<file path="src/rtl/phy_rx_unstripe_n_pkg.sv">
// Shared types and default framing symbols for the serial receive front end.
package phy_rx_pkg;

    typedef enum logic [1:0] {
        SEEK   = 2'd0,
        ALIGN  = 2'd1,
        LOCKED = 2'd2
    } rx_state_t;

    localparam logic [7:0] COM_DEFAULT = 8'hBC;
    localparam logic [7:0] IDL_DEFAULT = 8'h7C;

endpackage

</file>
<file path="src/rtl/phy_rx_unstripe_n_if.sv">
// Serial input and striped lane outputs; slave is the receiver side.
interface phy_rx_unstripe_n_if #(
    parameter int WIDTH = 8,
    parameter int LANES = 4
);
    logic                     in;
    logic [LANES*WIDTH-1:0]   out_lanes;
    logic [LANES-1:0]         valid_out;
    logic                     locked;
    logic                     idle;

    modport master (output in, input out_lanes, valid_out, locked, idle);
    modport slave  (input in, output out_lanes, valid_out, locked, idle);
endinterface

</file>
<file path="src/rtl/phy_rx_unstripe_n_aligner.sv">
// Bit-level COM hunt, symbol framing and lock tracking for the serial receiver.
module phy_rx_aligner
    import phy_rx_pkg::*;
#(
    parameter int               WIDTH      = 8,
    parameter logic [WIDTH-1:0] COM        = WIDTH'(COM_DEFAULT),
    parameter logic [WIDTH-1:0] IDL        = WIDTH'(IDL_DEFAULT),
    parameter int               LOCK_COUNT = 4,
    parameter int               LOSS_GAP   = 64
) (
    input  logic             clk32f,
    input  logic             reset,
    input  logic             in,
    output logic [WIDTH-1:0] sym,
    output logic             sym_strobe,
    output logic             locked,
    output logic             is_com,
    output logic             is_idl,
    output logic             loss
);
    localparam int BW = (WIDTH > 1) ? $clog2(WIDTH) : 1;
    localparam int CW = $clog2(LOCK_COUNT + 1);
    localparam int GW = $clog2(LOSS_GAP + 1);
    localparam logic [BW-1:0] BIT_LAST = BW'(WIDTH - 1);

    rx_state_t      r_state, w_state_nx;
    logic [WIDTH-1:0] r_sr;
    logic [BW-1:0]  r_bit, w_bit_nx;
    logic [CW-1:0]  r_com_cnt, w_com_cnt_nx;
    logic [GW-1:0]  r_gap, w_gap_nx;
    logic           w_boundary, w_com_match, w_gap_last;

    assign w_boundary  = (r_state == SEEK) || (r_bit == BIT_LAST);
    assign w_com_match = (r_sr == COM);
    assign w_gap_last  = (r_gap == GW'(LOSS_GAP - 1));

    always_ff @(posedge clk32f) begin
        if (!reset) begin
            r_state   <= SEEK;
            r_sr      <= '0;
            r_bit     <= '0;
            r_com_cnt <= '0;
            r_gap     <= '0;
        end else begin
            r_state   <= w_state_nx;
            r_sr      <= {r_sr[WIDTH-2:0], in};
            r_bit     <= w_bit_nx;
            r_com_cnt <= w_com_cnt_nx;
            r_gap     <= w_gap_nx;
        end
    end

    always_comb begin
        w_state_nx   = r_state;
        w_bit_nx     = r_bit;
        w_com_cnt_nx = r_com_cnt;
        w_gap_nx     = r_gap;
        if (r_state != SEEK)
            w_bit_nx = (r_bit == BIT_LAST) ? '0 : r_bit + BW'(1);
        if (w_boundary) begin
            case (r_state)
                SEEK: begin
                    // Phase restarts here so the next boundary lands one symbol later.
                    if (w_com_match) begin
                        w_state_nx   = ALIGN;
                        w_com_cnt_nx = CW'(1);
                        w_bit_nx     = '0;
                    end
                end
                ALIGN: begin
                    if (w_com_match) begin
                        w_com_cnt_nx = r_com_cnt + CW'(1);
                        if (w_com_cnt_nx == CW'(LOCK_COUNT)) begin
                            w_state_nx = LOCKED;
                            w_gap_nx   = '0;
                        end
                    end else begin
                        w_state_nx   = SEEK;
                        w_com_cnt_nx = '0;
                    end
                end
                LOCKED: begin
                    if (w_com_match) begin
                        w_gap_nx = '0;
                    end else if (w_gap_last) begin
                        w_state_nx   = SEEK;
                        w_gap_nx     = '0;
                        w_com_cnt_nx = '0;
                    end else begin
                        w_gap_nx = r_gap + GW'(1);
                    end
                end
                default: w_state_nx = SEEK;
            endcase
        end
    end

    always_comb begin
        sym        = r_sr;
        is_com     = w_com_match;
        is_idl     = (r_sr == IDL);
        locked     = (r_state == LOCKED);
        sym_strobe = w_boundary && (r_state == LOCKED);
        loss       = sym_strobe && !w_com_match && w_gap_last;
    end
endmodule

</file>
<file path="src/rtl/phy_rx_unstripe_n.sv">
// N-lane serial receiver: aligns on COM and stripes data symbols across lanes.
module phy_rx_unstripe_n
    import phy_rx_pkg::*;
#(
    parameter int               WIDTH      = 8,
    parameter int               LANES      = 4,
    parameter logic [WIDTH-1:0] COM        = WIDTH'(COM_DEFAULT),
    parameter logic [WIDTH-1:0] IDL        = WIDTH'(IDL_DEFAULT),
    parameter int               LOCK_COUNT = 4,
    parameter int               LOSS_GAP   = 64
) (
    input  logic               clk32f,
    input  logic               reset,
    phy_rx_unstripe_n_if.slave bus
);
    localparam int LPW = (LANES > 1) ? $clog2(LANES) : 1;

    logic [WIDTH-1:0]             w_sym;
    logic                         w_strobe, w_locked, w_is_com, w_is_idl, w_loss;
    logic [LANES-1:0][WIDTH-1:0]  r_buf;
    logic [LPW-1:0]               r_lp;
    logic [LANES*WIDTH-1:0]       r_out, w_word;
    logic [LANES-1:0]             r_valid, w_flush_mask;
    logic                         r_idle;

    phy_rx_aligner #(
        .WIDTH      (WIDTH),
        .COM        (COM),
        .IDL        (IDL),
        .LOCK_COUNT (LOCK_COUNT),
        .LOSS_GAP   (LOSS_GAP)
    ) u_aligner (
        .clk32f     (clk32f),
        .reset      (reset),
        .in         (bus.in),
        .sym        (w_sym),
        .sym_strobe (w_strobe),
        .locked     (w_locked),
        .is_com     (w_is_com),
        .is_idl     (w_is_idl),
        .loss       (w_loss)
    );

    // The completing symbol bypasses the buffer, which is only written at the same edge.
    for (genvar g = 0; g < LANES; g++) begin : g_lane
        assign w_word[g*WIDTH +: WIDTH] = (r_lp == LPW'(g)) ? w_sym : r_buf[g];
        assign w_flush_mask[g]          = (LPW'(g) < r_lp);
    end

    always_ff @(posedge clk32f) begin
        if (!reset) begin
            r_buf   <= '0;
            r_lp    <= '0;
            r_out   <= '0;
            r_valid <= '0;
            r_idle  <= 1'b0;
        end else begin
            r_valid <= '0;
            if (w_loss) begin
                r_lp   <= '0;
                r_idle <= 1'b0;
            end else if (w_strobe) begin
                if (w_is_com) begin
                    if (r_lp != '0) begin
                        r_out   <= r_buf;
                        r_valid <= w_flush_mask;
                    end
                    r_lp <= '0;
                end else if (w_is_idl) begin
                    r_idle <= 1'b1;
                end else begin
                    r_idle      <= 1'b0;
                    r_buf[r_lp] <= w_sym;
                    if (r_lp == LPW'(LANES - 1)) begin
                        r_out   <= w_word;
                        r_valid <= '1;
                        r_lp    <= '0;
                    end else begin
                        r_lp <= r_lp + LPW'(1);
                    end
                end
            end
        end
    end

    assign bus.out_lanes = r_out;
    assign bus.valid_out = r_valid;
    assign bus.locked    = w_locked;
    assign bus.idle      = r_idle;
endmodule

</file>
<file path="src/flat_wrapper.sv">
// flat-port wrapper written by rule: the top's interface ports become plain ports
module phy_rx_unstripe_n_flat import phy_rx_pkg::*;
#(
    parameter int               WIDTH      = 8,
    parameter int               LANES      = 4,
    parameter logic [WIDTH-1:0] COM        = WIDTH'(COM_DEFAULT),
    parameter logic [WIDTH-1:0] IDL        = WIDTH'(IDL_DEFAULT),
    parameter int               LOCK_COUNT = 4,
    parameter int               LOSS_GAP   = 64
)
  (clk32f, reset, bus_in, bus_out_lanes, bus_valid_out, bus_locked, bus_idle);
  phy_rx_unstripe_n_if #(.WIDTH(WIDTH), .LANES(LANES)) bus_i ();
  input  logic clk32f;
  input  logic reset;
  input wire logic [$bits(bus_i.in)-1:0] bus_in;
  output wire logic [$bits(bus_i.out_lanes)-1:0] bus_out_lanes;
  output wire logic [$bits(bus_i.valid_out)-1:0] bus_valid_out;
  output wire logic [$bits(bus_i.locked)-1:0] bus_locked;
  output wire logic [$bits(bus_i.idle)-1:0] bus_idle;
  assign bus_i.in = bus_in;
  assign bus_out_lanes = bus_i.out_lanes;
  assign bus_valid_out = bus_i.valid_out;
  assign bus_locked = bus_i.locked;
  assign bus_idle = bus_i.idle;
  phy_rx_unstripe_n #(.WIDTH(WIDTH), .LANES(LANES), .COM(COM), .IDL(IDL), .LOCK_COUNT(LOCK_COUNT), .LOSS_GAP(LOSS_GAP)) u_core (.clk32f(clk32f), .reset(reset), .bus(bus_i));
endmodule
</file>
<file path="config.mk">
export PLATFORM = ihp-sg13g2
export DESIGN_NAME = phy_rx_unstripe_n_flat
export DESIGN_NICKNAME = d
export VERILOG_FILES = /design/src/rtl/phy_rx_unstripe_n_pkg.sv /design/src/rtl/phy_rx_unstripe_n_if.sv /design/src/rtl/phy_rx_unstripe_n_aligner.sv /design/src/rtl/phy_rx_unstripe_n.sv /design/src/flat_wrapper.sv
export SDC_FILE = /design/constraint.sdc
export NUM_CORES = 1
export LEC_CHECK = 0
export BUFFER_PORTS_ARGS = -buffer_cell sg13g2_buf_2
export CORE_ASPECT_RATIO = 1.1
export CORE_MARGIN = 20
export CORE_UTILIZATION = 35
export CTS_CLUSTER_DIAMETER = 150
export CTS_CLUSTER_SIZE = 5
export DETAILED_ROUTE_END_ITERATION = 8
export PLACE_DENSITY_LB_ADDON = 0.05
export SETUP_SLACK_MARGIN = 0.3
export SLEW_MARGIN = 20
export SYNTH_ARGS = -nofsm -noshare
export SYNTH_HDL_FRONTEND = slang
export SYNTH_SLANG_ARGS = --single-unit
</file>
<file path="constraint.sdc">
create_clock -name clk32f -period 4.2 [get_ports clk32f]
set_input_delay 0.84 -clock clk32f [delete_from_list [all_inputs] [get_ports clk32f]]
set_output_delay 0.84 -clock clk32f [all_outputs]
set_load 0.01 [all_outputs]
</file>
==> impl_metrics.env, run 1 <==
export IMPL_postLayoutCellArea_mm2=0.0108
export IMPL_fmax_ghz=0.411
export IMPL_drt_antenna_violating_nets=0
export IMPL_clk_latency_ns=0.30
export IMPL_violated_checks="fanout limit"
export IMPL_post_drt_via_cell_ratio=5.83
export IMPL_syn_mean_instance_area_um2=17.1
export IMPL_number_of_antenna_violations_at_the_first_check_in_global_routing=0
export IMPL_crit_required_ns=4.38
export IMPL_antenna_diode_count=0
export IMPL_dieHeight_um=210
export IMPL_post_route_cells_drive_above_1_share_pct=9.59
export IMPL_max_vdd_ir_drop_uv=2950
export IMPL_r2r_start="u_core.u_aligner.sym[3]"
export IMPL_worst_setup_hold_path_clk_slew_ns=0.03
export IMPL_ctsHoldBuffers=0
export IMPL_route_detailed_wl_per_inst_um=27.0
export IMPL_leakagePower_uw=0.973
export IMPL_pwr_share_seq_pct=58.3
export IMPL_p_per_area_mw_per_mm2=194
export IMPL_hold_viol_final=0
export IMPL_track_usage_pct=6.16
export IMPL_grt_first_pass_wirelength_um=28300
export IMPL_share_of_the_yosys_chip_area_belonging_to_registers_pct=50.1
export IMPL_status="finished with violations"
export IMPL_placed_area_mm2=0.0100
export IMPL_period_minus_slack_ns=2.43
export IMPL_synthTopCellsByArea="dfrbpq_1 (50%), mux2_1 (11%), and2_1 (6.7%), a21oi_1 (5.5%), o21ai_1 (4.8%)"
export IMPL_start_kind="flop"
export IMPL_grt_overflow=0
export IMPL_fin_worst_skew_ns=0.00349
export IMPL_hold_class="reg -> reg"
export IMPL_cts_repair_timing_setup_buffer_count=0
export IMPL_die_area_mm2=0.0408
export IMPL_drt_wl_total_um=18300
export IMPL_worst_slew_pin_transition_ns=0.653
export IMPL_rsz0062_at_grt="no"
export IMPL_layout_nets=681
export IMPL_report_final_setup_viol=0
export IMPL_cts_made_buffers=17
export IMPL_critical_path_maximum_fanout=8
export IMPL_starting_density_of_the_core_pct=35.8
export IMPL_first_iter_violations=173
export IMPL_p_comb_share_pct=1.4
export IMPL_clk_root_buffer_cell="buf_8"
export IMPL_clock_tree_from_tritoncts="done"
export IMPL_fin_hold_ws_ns=0.281
export IMPL_max_cap_violations=0
export IMPL_intPower_uw=1790
export IMPL_first_global_vias=4151
export IMPL_final_max_slew_violation_count=0
export IMPL_finalWeightedCongestion=0.507
export IMPL_ctsHtreeMaxLevel=4
export IMPL_hpwlAfterDp_um=14000
export IMPL_power_frac_clock_pct=40.4
export IMPL_grt_max_degree=17
export IMPL_fin_tns_setup_ns=0
export IMPL_max_slew_margin_pct=73.9
export IMPL_core_rowCount=44
export IMPL_num_vias=3954
export IMPL_fp_dieW_um=194
export IMPL_synth_warning_count=1
export IMPL_syn_cell_area_mm2=0.00918
export IMPL_grt_use_metal4_pct=0
export IMPL_net_switching_power_uw=296
export IMPL_startpoint_to_endpoint_class_of_the_critical_path="reg -> reg"
export IMPL_power_switching_share_pct=14.2
export IMPL_cts_path_max_buffers=2
export IMPL_instances_no_fill=678
export IMPL_tritoncts_sinks=94
export IMPL_ioPinCount=41
export IMPL_placed_cells=659
export IMPL_well_tap_count=0
export IMPL_syn_instance_count=536
export IMPL_timing_critical_path_arrival_ns=2.61
export IMPL_post_synth_num_cell_types=32
export IMPL_grt_busiest_layer="Metal2"
export IMPL_grt_metal3_usage_pct=9.95
export IMPL_ctsResizeCount=0
export IMPL_hold_path_startpoint="u_core.u_aligner.r_gap[6]"
export IMPL_final_min_period_over_clock_period_pct=57.9
export IMPL_fanout_violations=1
export IMPL_timing_critical_path_to_type="flop"
export IMPL_core_area_mm2=0.0256
export IMPL_yosys_area_top_type_share_pct=50.1
export IMPL_area_delta_synth_final_pct=17.1
export IMPL_io_buffers=40
export IMPL_synth_seq_cells=94
export IMPL_worstSetupStartpoint="u_core.u_aligner.sym[3]"
export IMPL_post_route_drc_count=0
export IMPL_biggest_area_consumer_among_synthesized_cells="dfrbpq_1"
export IMPL_detailedRoute_firstPassIterationCount=4
export IMPL_grt_use_metal2_pct=15.3
-- worst paths after layout --
check / end / slack (ns) / cells after the start
max: u_core.bus.out_lanes[25] / 1.77 / 9
min reg2reg: u_core.u_aligner.r_gap[6] / 0.28 / 2
min: u_core.u_aligner.r_gap[6] / 0.28 / 2
max reg2reg: u_core.bus.out_lanes[25] / 1.77 / 9
-- metrics by stage --
step / util (%) / setup WS, ns / power, uW
after floorplan: - / 2.56 / 1250
after global placement: 39.0 / 1.85 / 1260
after detailed placement: 39.0 / 1.77 / 1260
after CTS: 42.0 / 1.75 / 2110
after global routing: 42.0 / 1.57 / 2150
final: 42.0 / 1.77 / 2090
-- layer usage --
metal	wire (um)	part of all wire (%)
Metal4	290	1.6
Metal2	9680	53
Metal3	8360	46
Metal5	0	0
-- power groups by stage --
stage / logic [uW] / registers [uW] / clock network, uW
floorplan: 22.6 / 1220 / 0
global placement: 28.5 / 1230 / 0
detailed placement: 28.4 / 1230 / 0
CTS: 28.5 / 1220 / 861
global route: 34.2 / 1210 / 901
finish: 29.0 / 1220 / 842
-- layout make-up --
| type | count | area (um2) |
|---|---|---|
| Fill cell | 1611 | 14900 |
| Tie cell | 94 | 682 |
| Clock buffer | 17 | 749 |
| Sequential cell | 94 | 4600 |
| Timing Repair Buffer | 83 | 675 |
| Clock inverter | 2 | 10.9 |
| Multi-Input combinational cell | 374 | 3960 |
| Inverter | 14 | 76.2 |
-- layout by cell type (no fill, tap or decap), types with 2 or more instances in the layout --
cell type / n
a21o_1: 7
a21oi_1: 56
a221oi_1: 3
and2_1: 68
buf_1: 43
buf_16: 16
buf_2: 40
dfrbpq_1: 94
inv_1: 16
mux2_1: 56
mux2_2: 2
nand2_1: 19
nand2b_1: 7
nand3_1: 37
nand4_1: 5
nor2_1: 34
nor2b_1: 5
nor3_1: 7
nor4_1: 5
nor4_2: 2
o21ai_1: 49
or2_1: 3
tiehi: 94
xnor2_1: 2
-- critical path, cell delays in order (launching register included) --
cell and delay (ns):
dfrbpq_1 0.30, and2_1 0.18, nand4_1 0.35, buf_1 0.21
o21ai_1 0.11, nand3_1 0.32, buf_1 0.24, buf_1 0.21
buf_1 0.22, mux2_1 0.17
-- Yosys cell counts --
| library cell | instances |
|---|---|
| o21ai_1 | 49 |
| nor3_2 | 1 |
| buf_16 | 3 |
| a21o_1 | 7 |
| and4_1 | 1 |
| or2_1 | 3 |
| buf_1 | 37 |
| nand3b_1 | 1 |
| and3_1 | 1 |
| inv_1 | 14 |
| nor3_1 | 7 |
| nand4_1 | 5 |
| nand2b_1 | 7 |
| a21oi_1 | 56 |
| nand2_1 | 19 |
| dfrbpq_1 | 94 |
| mux2_2 | 2 |
| nor4_2 | 2 |
| a221oi_1 | 3 |
| or4_2 | 1 |
| buf_8 | 1 |
| or2_2 | 1 |
| buf_2 | 12 |
| nor4_1 | 5 |
| nand3_1 | 37 |
| tiehi | 1 |
| nor2b_1 | 5 |
| mux2_1 | 56 |
| nor2_1 | 34 |
| and2_1 | 68 |
| a21oi_2 | 1 |
| xnor2_1 | 2 |
-- cells by family after synthesis --
family          after synthesis  share of synthesized area [%]
other cells                   1                         0.0790
simple gates                198                           19.3
mux                          58                           11.5
compound gates              116                           12.0
xor+xnor                      2                          0.316
buf+inv                      67                           6.68
flops                        94                           50.1
-- sequential cells by signal, summed over array words and instances (netlist names), 2 cells and up --
| name | count |
|---|---|
| u_core.bus.out_lanes | 32 |
| u_core.bus.valid_out | 4 |
| u_core.r_buf | 32 |
| u_core.r_lp | 2 |
| u_core.u_aligner.r_bit | 3 |
| u_core.u_aligner.r_com_cnt | 3 |
| u_core.u_aligner.r_gap | 7 |
| u_core.u_aligner.r_state | 2 |
| u_core.u_aligner.sym | 8 |
No activity file was read; power rests on OpenSTA's default activity.
==> inputs of run 2 (changes only) <==
- ABC_AREA: not set -> 1
- clock period: 4.2 -> 2.3 ns (I/O delays scaled with it)
==> impl_metrics.env, run 2 <==
export IMPL_core_area_mm2=0.0245
export IMPL_period_minus_slack_ns=1.76
export IMPL_violated_checks="fanout limit"
export IMPL_routedLengthmetal2_um=8050
export IMPL_route_metal3_wl_um=7620
export IMPL_synth_compound_area_share_pct=12.2
export IMPL_startpoint_to_endpoint_class_of_the_critical_path="reg -> reg"
export IMPL_top_layer_used="Metal4"
export IMPL_yosys_area_top_type_share_pct=52.2
export IMPL_core_rowCount=43
export IMPL_post_route_drc_count=0
export IMPL_max_cap_violations=0
export IMPL_syn_cell_area_mm2=0.00882
export IMPL_grt_overflow=0
export IMPL_timing_critical_path_arrival_ns=1.95
export IMPL_post_synthesis_simple_gate_area_fraction_pct=26.7
export IMPL_io_buffers=40
export IMPL_clk_root_buffer_cell="buf_8"
export IMPL_drt_wl_total_um=15700
export IMPL_fin_tns_setup_ns=0
export IMPL_ioPinCount=41
export IMPL_grt_max_degree=17
export IMPL_multi_input_area_mm2=0.00346
export IMPL_wl_metal4_um=65
export IMPL_most_frequent_cell_after_synthesis="nand2_1"
export IMPL_p_per_area_mw_per_mm2=369
export IMPL_syn_mean_instance_area_um2=15.9
export IMPL_detailedRoute_firstPassIterationCount=4
export IMPL_rsz0062_at_grt="no"
export IMPL_most_common_cell_after_layout_fill_and_taps_aside="nand2_1"
export IMPL_hold_class="reg -> reg"
export IMPL_well_tap_count=0
export IMPL_synth_warning_count=1
export IMPL_clk_latency_ns=0.31
export IMPL_final_max_slew_violation_count=0
export IMPL_cts_made_buffers=17
export IMPL_post_route_cells_drive_above_1_share_pct=18.8
export IMPL_fp_dieW_um=191
export IMPL_starting_density_of_the_core_pct=36.0
export IMPL_clock_tree_from_tritoncts="done"
export IMPL_leakagePower_uw=0.927
export IMPL_placed_cells=691
export IMPL_filler_cell_count=1536
export IMPL_max_vdd_ir_drop_uv=2800
export IMPL_layout_nets=717
export IMPL_register_area_mm2=0.00460
export IMPL_area_delta_synth_final_pct=18.1
export IMPL_worst_slew_pin_transition_ns=0.336
export IMPL_synth_top_flop_cell="dfrbpq_1"
export IMPL_most_frequent_cells_after_synthesis="nand2_1 (114), dfrbpq_1 (94), nor2_1 (73)"
export IMPL_cts_path_max_buffers=2
export IMPL_antenna_diode_count=0
export IMPL_synth_xor_area_share_pct=0.329
export IMPL_instances_no_fill=714
export IMPL_tritoncts_sinks=94
export IMPL_worst_slack_ns=0.537
export IMPL_worstPathCellList="inv_4 -> nor2_2 -> nand2_1 -> nor2_2 -> buf_1 -> nor2_1 -> nand2_2 -> and3_1 -> buf_1 -> buf_1 -> nand2_1 -> nand2_1 -> nor2_1"
export IMPL_leading_cell_types_in_the_layout_fill_and_taps_excluded="nand2_1 (114), dfrbpq_1 (94), tiehi (94)"
export IMPL_number_of_antenna_violations_at_the_first_check_in_global_routing=0
export IMPL_share_of_the_yosys_chip_area_belonging_to_registers_pct=52.2
export IMPL_placement_setup_worst_slack_ns=0.325
export IMPL_ctsHtreeMaxLevel=4
export IMPL_synth_comb_area_leader="simple AND/OR/NAND/NOR gates"
export IMPL_biggest_area_consumer_among_synthesized_cells="dfrbpq_1"
export IMPL_critPathMaxStageDelay_ns=0.28
export IMPL_worst_setup_hold_path_clk_slew_ns=0.03
export IMPL_drt_antenna_violating_nets=0
export IMPL_route_detailed_wl_per_inst_um=22.1
export IMPL_syn_instance_count=556
export IMPL_fanout_violations=1
export IMPL_post_drt_via_cell_ratio=5.22
export IMPL_report_final_setup_viol=0
export IMPL_dieHeight_um=206
export IMPL_die_area_mm2=0.0395
export IMPL_status="finished with violations"
export IMPL_max_slew_margin_pct=86.6
export IMPL_critical_path_slowest_cell="dfrbpq_1"
export IMPL_hpwlAfterDp_um=11900
export IMPL_track_usage_pct=5.74
export IMPL_fin_worst_skew_ns=0.00699
export IMPL_finalWeightedCongestion=0.479
export IMPL_final_min_period_over_clock_period_pct=76.6
export IMPL_timing_critical_path_to_type="flop"
export IMPL_synth_mux_area_share_pct=0
export IMPL_synth_seq_cells=94
export IMPL_utilization_pct=42.5
export IMPL_hold_viol_final=0
export IMPL_start_kind="flop"
export IMPL_critical_path_maximum_fanout=7
export IMPL_post_synth_num_cell_types=31
export IMPL_grt_first_pass_wirelength_um=25100
export IMPL_num_vias=3727
export IMPL_fin_hold_ws_ns=0.281
export IMPL_synthTopCellsByArea="dfrbpq_1 (52%), nand2_1 (9.4%), nor2_1 (6.0%), o21ai_1 (5.2%), a21oi_1 (4.8%)"
export IMPL_first_global_vias=3927
export IMPL_first_iter_violations=164
export IMPL_crit_required_ns=2.49
export IMPL_fmax_ghz=0.567
## run 2: changes by cell type after synthesis, sizes merged, moves of 4 or more
cell	previous run	this run
nand2	19	131
and2	68	1
mux2	58	0
nor2	34	78
nand3	37	7
inv	14	41
buf	53	32
nor2b	5	25
a21o	7	0
nand2b	7	14
nor4	7	0
a22oi	0	5
nor3	8	12
or2	4	0
## run 2: final cells by class
cell class	instances	share of cell area, %
clock inverters	2	0.105
inverters	41	2.27
multi-input cells	388	33.2
clock buffers	17	7.20
flip-flops and latches	94	44.2
tie cells	94	6.55
repair buffers	78	6.45
## run 2: worst max-delay path, delay by kind of cell (launching register included)
family,cells,cell delay (ns)
simple gates,9,0.77
buf+inv,4,0.60
flops,1,0.28
## run 2: worst paths after layout
kind | start | end | slack, ns | cells past startpoint
worst max register to register | u_core.u_aligner.sym[7] | u_core.r_buf[28] | 0.54 | 13
worst min-delay path | u_core.u_aligner.r_gap[6] | u_core.u_aligner.r_gap[6] | 0.28 | 1
worst max-delay path | u_core.u_aligner.sym[7] | u_core.r_buf[28] | 0.54 | 13
worst min register to register | u_core.u_aligner.r_gap[6] | u_core.u_aligner.r_gap[6] | 0.28 | 1
## run 2: per-stage QoR
step,total power [uW],cell area (um2)
detailed placement,2310,9600
floorplan,2290,9490
global placement,2310,9600
global route,3950,10400
finish,3840,10400
CTS,3870,10400
## run 2: cell families after synthesis
logic type / Yosys count
flip-flops: 94
AO/OA/AOI/OAI: 112
AND/OR/NAND/NOR: 274
buffers and inverters: 73
XOR/XNOR: 2
other: 1
## run 2: report_power, final
group / internal (uW) / switching [uW]
clock: 1040 / 501
combinational: 16.2 / 52.5
sequential: 2220 / 3.15
total: 3280 / 556
## run 2: what timing repair did
action,CTS,global route
hold buffers,0,0
hold endpoints to repair,0,0
gates resized for setup,0,0
endpoints found under the setup margin,0,23
setup buffers,0,4
## run 2: routing by layer
metal	up-vias	GRT usage, %
Metal5	-	0
Metal4	0	0
Metal3	27	9.65
Metal2	1620	13.8
Metal1	2080	-
==> inputs of run 3 (changes only) <==
- clock period: 2.3 -> 1.7 ns (I/O delays scaled with it)
==> impl_metrics.env, run 3 (synthesized netlist as in run 2, its figures left out) <==
export IMPL_most_common_cell_after_layout_fill_and_taps_aside="nand2_1"
export IMPL_max_slew_margin_pct=89.7
export IMPL_track_usage_pct=5.80
export IMPL_filler_cell_count=1518
export IMPL_route_metal3_wl_um=7570
export IMPL_ctsHoldBuffers=0
export IMPL_start_kind="flop"
export IMPL_register_area_mm2=0.00461
export IMPL_grt_overflow=0
export IMPL_crit_required_ns=1.88
export IMPL_critical_path_maximum_fanout=8
export IMPL_post_drt_via_cell_ratio=5.13
export IMPL_layout_nets=758
export IMPL_area_delta_synth_final_pct=25.2
export IMPL_pwr_share_seq_pct=57.9
export IMPL_fmax_ghz=0.726
export IMPL_critical_path_slowest_cell="dfrbpq_1"
export IMPL_r2r_start="u_core.u_aligner.sym[5]"
export IMPL_num_vias=3874
export IMPL_net_switching_power_uw=751
export IMPL_max_cap_violations=0
export IMPL_post_route_cells_drive_above_1_share_pct=24.4
export IMPL_p_per_area_mw_per_mm2=470
export IMPL_clk_latency_ns=0.31
export IMPL_well_tap_count=0
export IMPL_dieHeight_um=206
export IMPL_core_area_mm2=0.0245
export IMPL_finalWeightedCongestion=0.488
export IMPL_p_comb_share_pct=1.9
export IMPL_ioPinCount=41
export IMPL_antenna_diode_count=0
export IMPL_post_route_drc_count=0
export IMPL_leading_cell_types_in_the_layout_fill_and_taps_excluded="nand2_1 (104), tiehi (94), dfrbpq_1 (89)"
export IMPL_worstSetupStartpoint="u_core.u_aligner.sym[5]"
export IMPL_violated_checks="fanout limit"
export IMPL_final_min_period_over_clock_period_pct=81.1
export IMPL_hpwlAfterDp_um=12400
export IMPL_wl_metal4_um=65
export IMPL_core_rowCount=43
export IMPL_power_frac_clock_pct=40.2
export IMPL_first_iter_violations=144
export IMPL_critPathMaxStageDelay_ns=0.19
export IMPL_period_minus_slack_ns=1.38
export IMPL_clock_tree_from_tritoncts="done"
export IMPL_instances_no_fill=755
export IMPL_hold_class="in -> reg"
export IMPL_first_global_vias=3945
export IMPL_power_switching_share_pct=14.5
export IMPL_clk_root_buffer_cell="buf_8"
export IMPL_drt_wl_total_um=16600
export IMPL_ctsHtreeMaxLevel=4
export IMPL_die_area_mm2=0.0395
export IMPL_cts_made_buffers=17
export IMPL_final_max_slew_violation_count=0
export IMPL_routedLengthmetal2_um=8990
export IMPL_worst_slew_pin_transition_ns=0.259
export IMPL_rsz0062_at_grt="yes"
export IMPL_grt_first_pass_wirelength_um=25500
export IMPL_hold_path_startpoint="bus_in"
export IMPL_timing_critical_path_to_type="flop"
export IMPL_hold_viol_final=0
export IMPL_status="finished with violations"
export IMPL_worst_slack_ns=0.322
export IMPL_detailedRoute_firstPassIterationCount=4
export IMPL_grt_max_degree=17
export IMPL_fanout_violations=1
export IMPL_worstPathCellList="nand2_1 -> inv_1 -> nand2_1 -> nor2_2 -> buf_2 -> nand2b_1 -> nand2_2 -> nor2b_2 -> buf_8 -> buf_2 -> nand2b_2 -> a21oi_1"
export IMPL_placed_cells=704
export IMPL_drt_antenna_violating_nets=0
export IMPL_placement_setup_worst_slack_ns=0.124
export IMPL_report_final_setup_viol=0
export IMPL_max_vdd_ir_drop_uv=7350
export IMPL_io_buffers=40
export IMPL_fin_worst_skew_ns=0.0206
export IMPL_leakagePower_uw=0.892
export IMPL_fp_dieW_um=191
export IMPL_startpoint_to_endpoint_class_of_the_critical_path="reg -> reg"
export IMPL_tritoncts_sinks=94
export IMPL_multi_input_area_mm2=0.00352
export IMPL_cts_path_max_buffers=2
export IMPL_route_detailed_wl_per_inst_um=22.0
export IMPL_starting_density_of_the_core_pct=36.0
export IMPL_timing_critical_path_arrival_ns=1.56
export IMPL_intPower_uw=4440
export IMPL_fin_tns_setup_ns=0
export IMPL_worst_setup_hold_path_clk_slew_ns=0.03
export IMPL_number_of_antenna_violations_at_the_first_check_in_global_routing=0
-- run 3: timing repair --
action,in CTS,in global routing
pin swaps,4,9
setup endpoints to repair,68,74
setup buffers,9,23
resized for setup,11,44
-- run 3: layer usage --
metal	up-vias	part of all wire (%)	global-route usage (%)
Metal2	1693	54	14.1
Metal1	2157	-	-
Metal3	24	46	9.61
Metal5	-	0	0
Metal4	0	0.39	0
-- run 3: worst paths after layout --
kind / depth (start not counted) / slack, ns / end
worst min-delay path: 3 / 0.21 / u_core.u_aligner.sym[0]
worst min register to register: 2 / 0.29 / u_core.u_aligner.r_gap[2]
worst max register to register: 12 / 0.32 / u_core.bus.out_lanes[1]
worst max-delay path: 12 / 0.32 / u_core.bus.out_lanes[1]
-- run 3: cell type report --
cell class	count	share of cell area, %
Sequential cell	94	41.8
Multi-Input combinational cell	388	31.8
Timing Repair Buffer	119	11.1
Clock buffer	17	6.79
Tie cell	94	6.18
Inverter	41	2.22
Clock inverter	2	0.0986
-- run 3: power groups by stage --
stage          Combinational (uW)  Clock (uW)  Sequential, uW
2_1_floorplan                70.1           0            3030
3_3_place_gp                 92.8           0            3030
3_5_place_dp                 92.9           0            3030
4_1_cts                      95.0        2140            3010
5_1_grt                       114        2230            3010
6_report                     98.8        2090            3010
-- run 3: metrics by stage --
step	instance area, um2	utilization [%]	power (uW)	hold slack (ns)
floorplan	9490	-	3100	0.258
global placement	9780	39.9	3130	0.274
detailed placement	9780	39.9	3130	0.276
CTS	10600	43.4	5240	0.200
global route	11000	45.1	5350	0.216
finish	11000	45.1	5190	0.208
-- run 3: critical path, delay by kind of cell (launching register included) --
family / cells / cell delay, ns
AOI/OAI and AO/OA: 1 / 0.08
buffers and inverters: 4 / 0.42
DFF: 1 / 0.19
and+or+nand+nor: 7 / 0.58
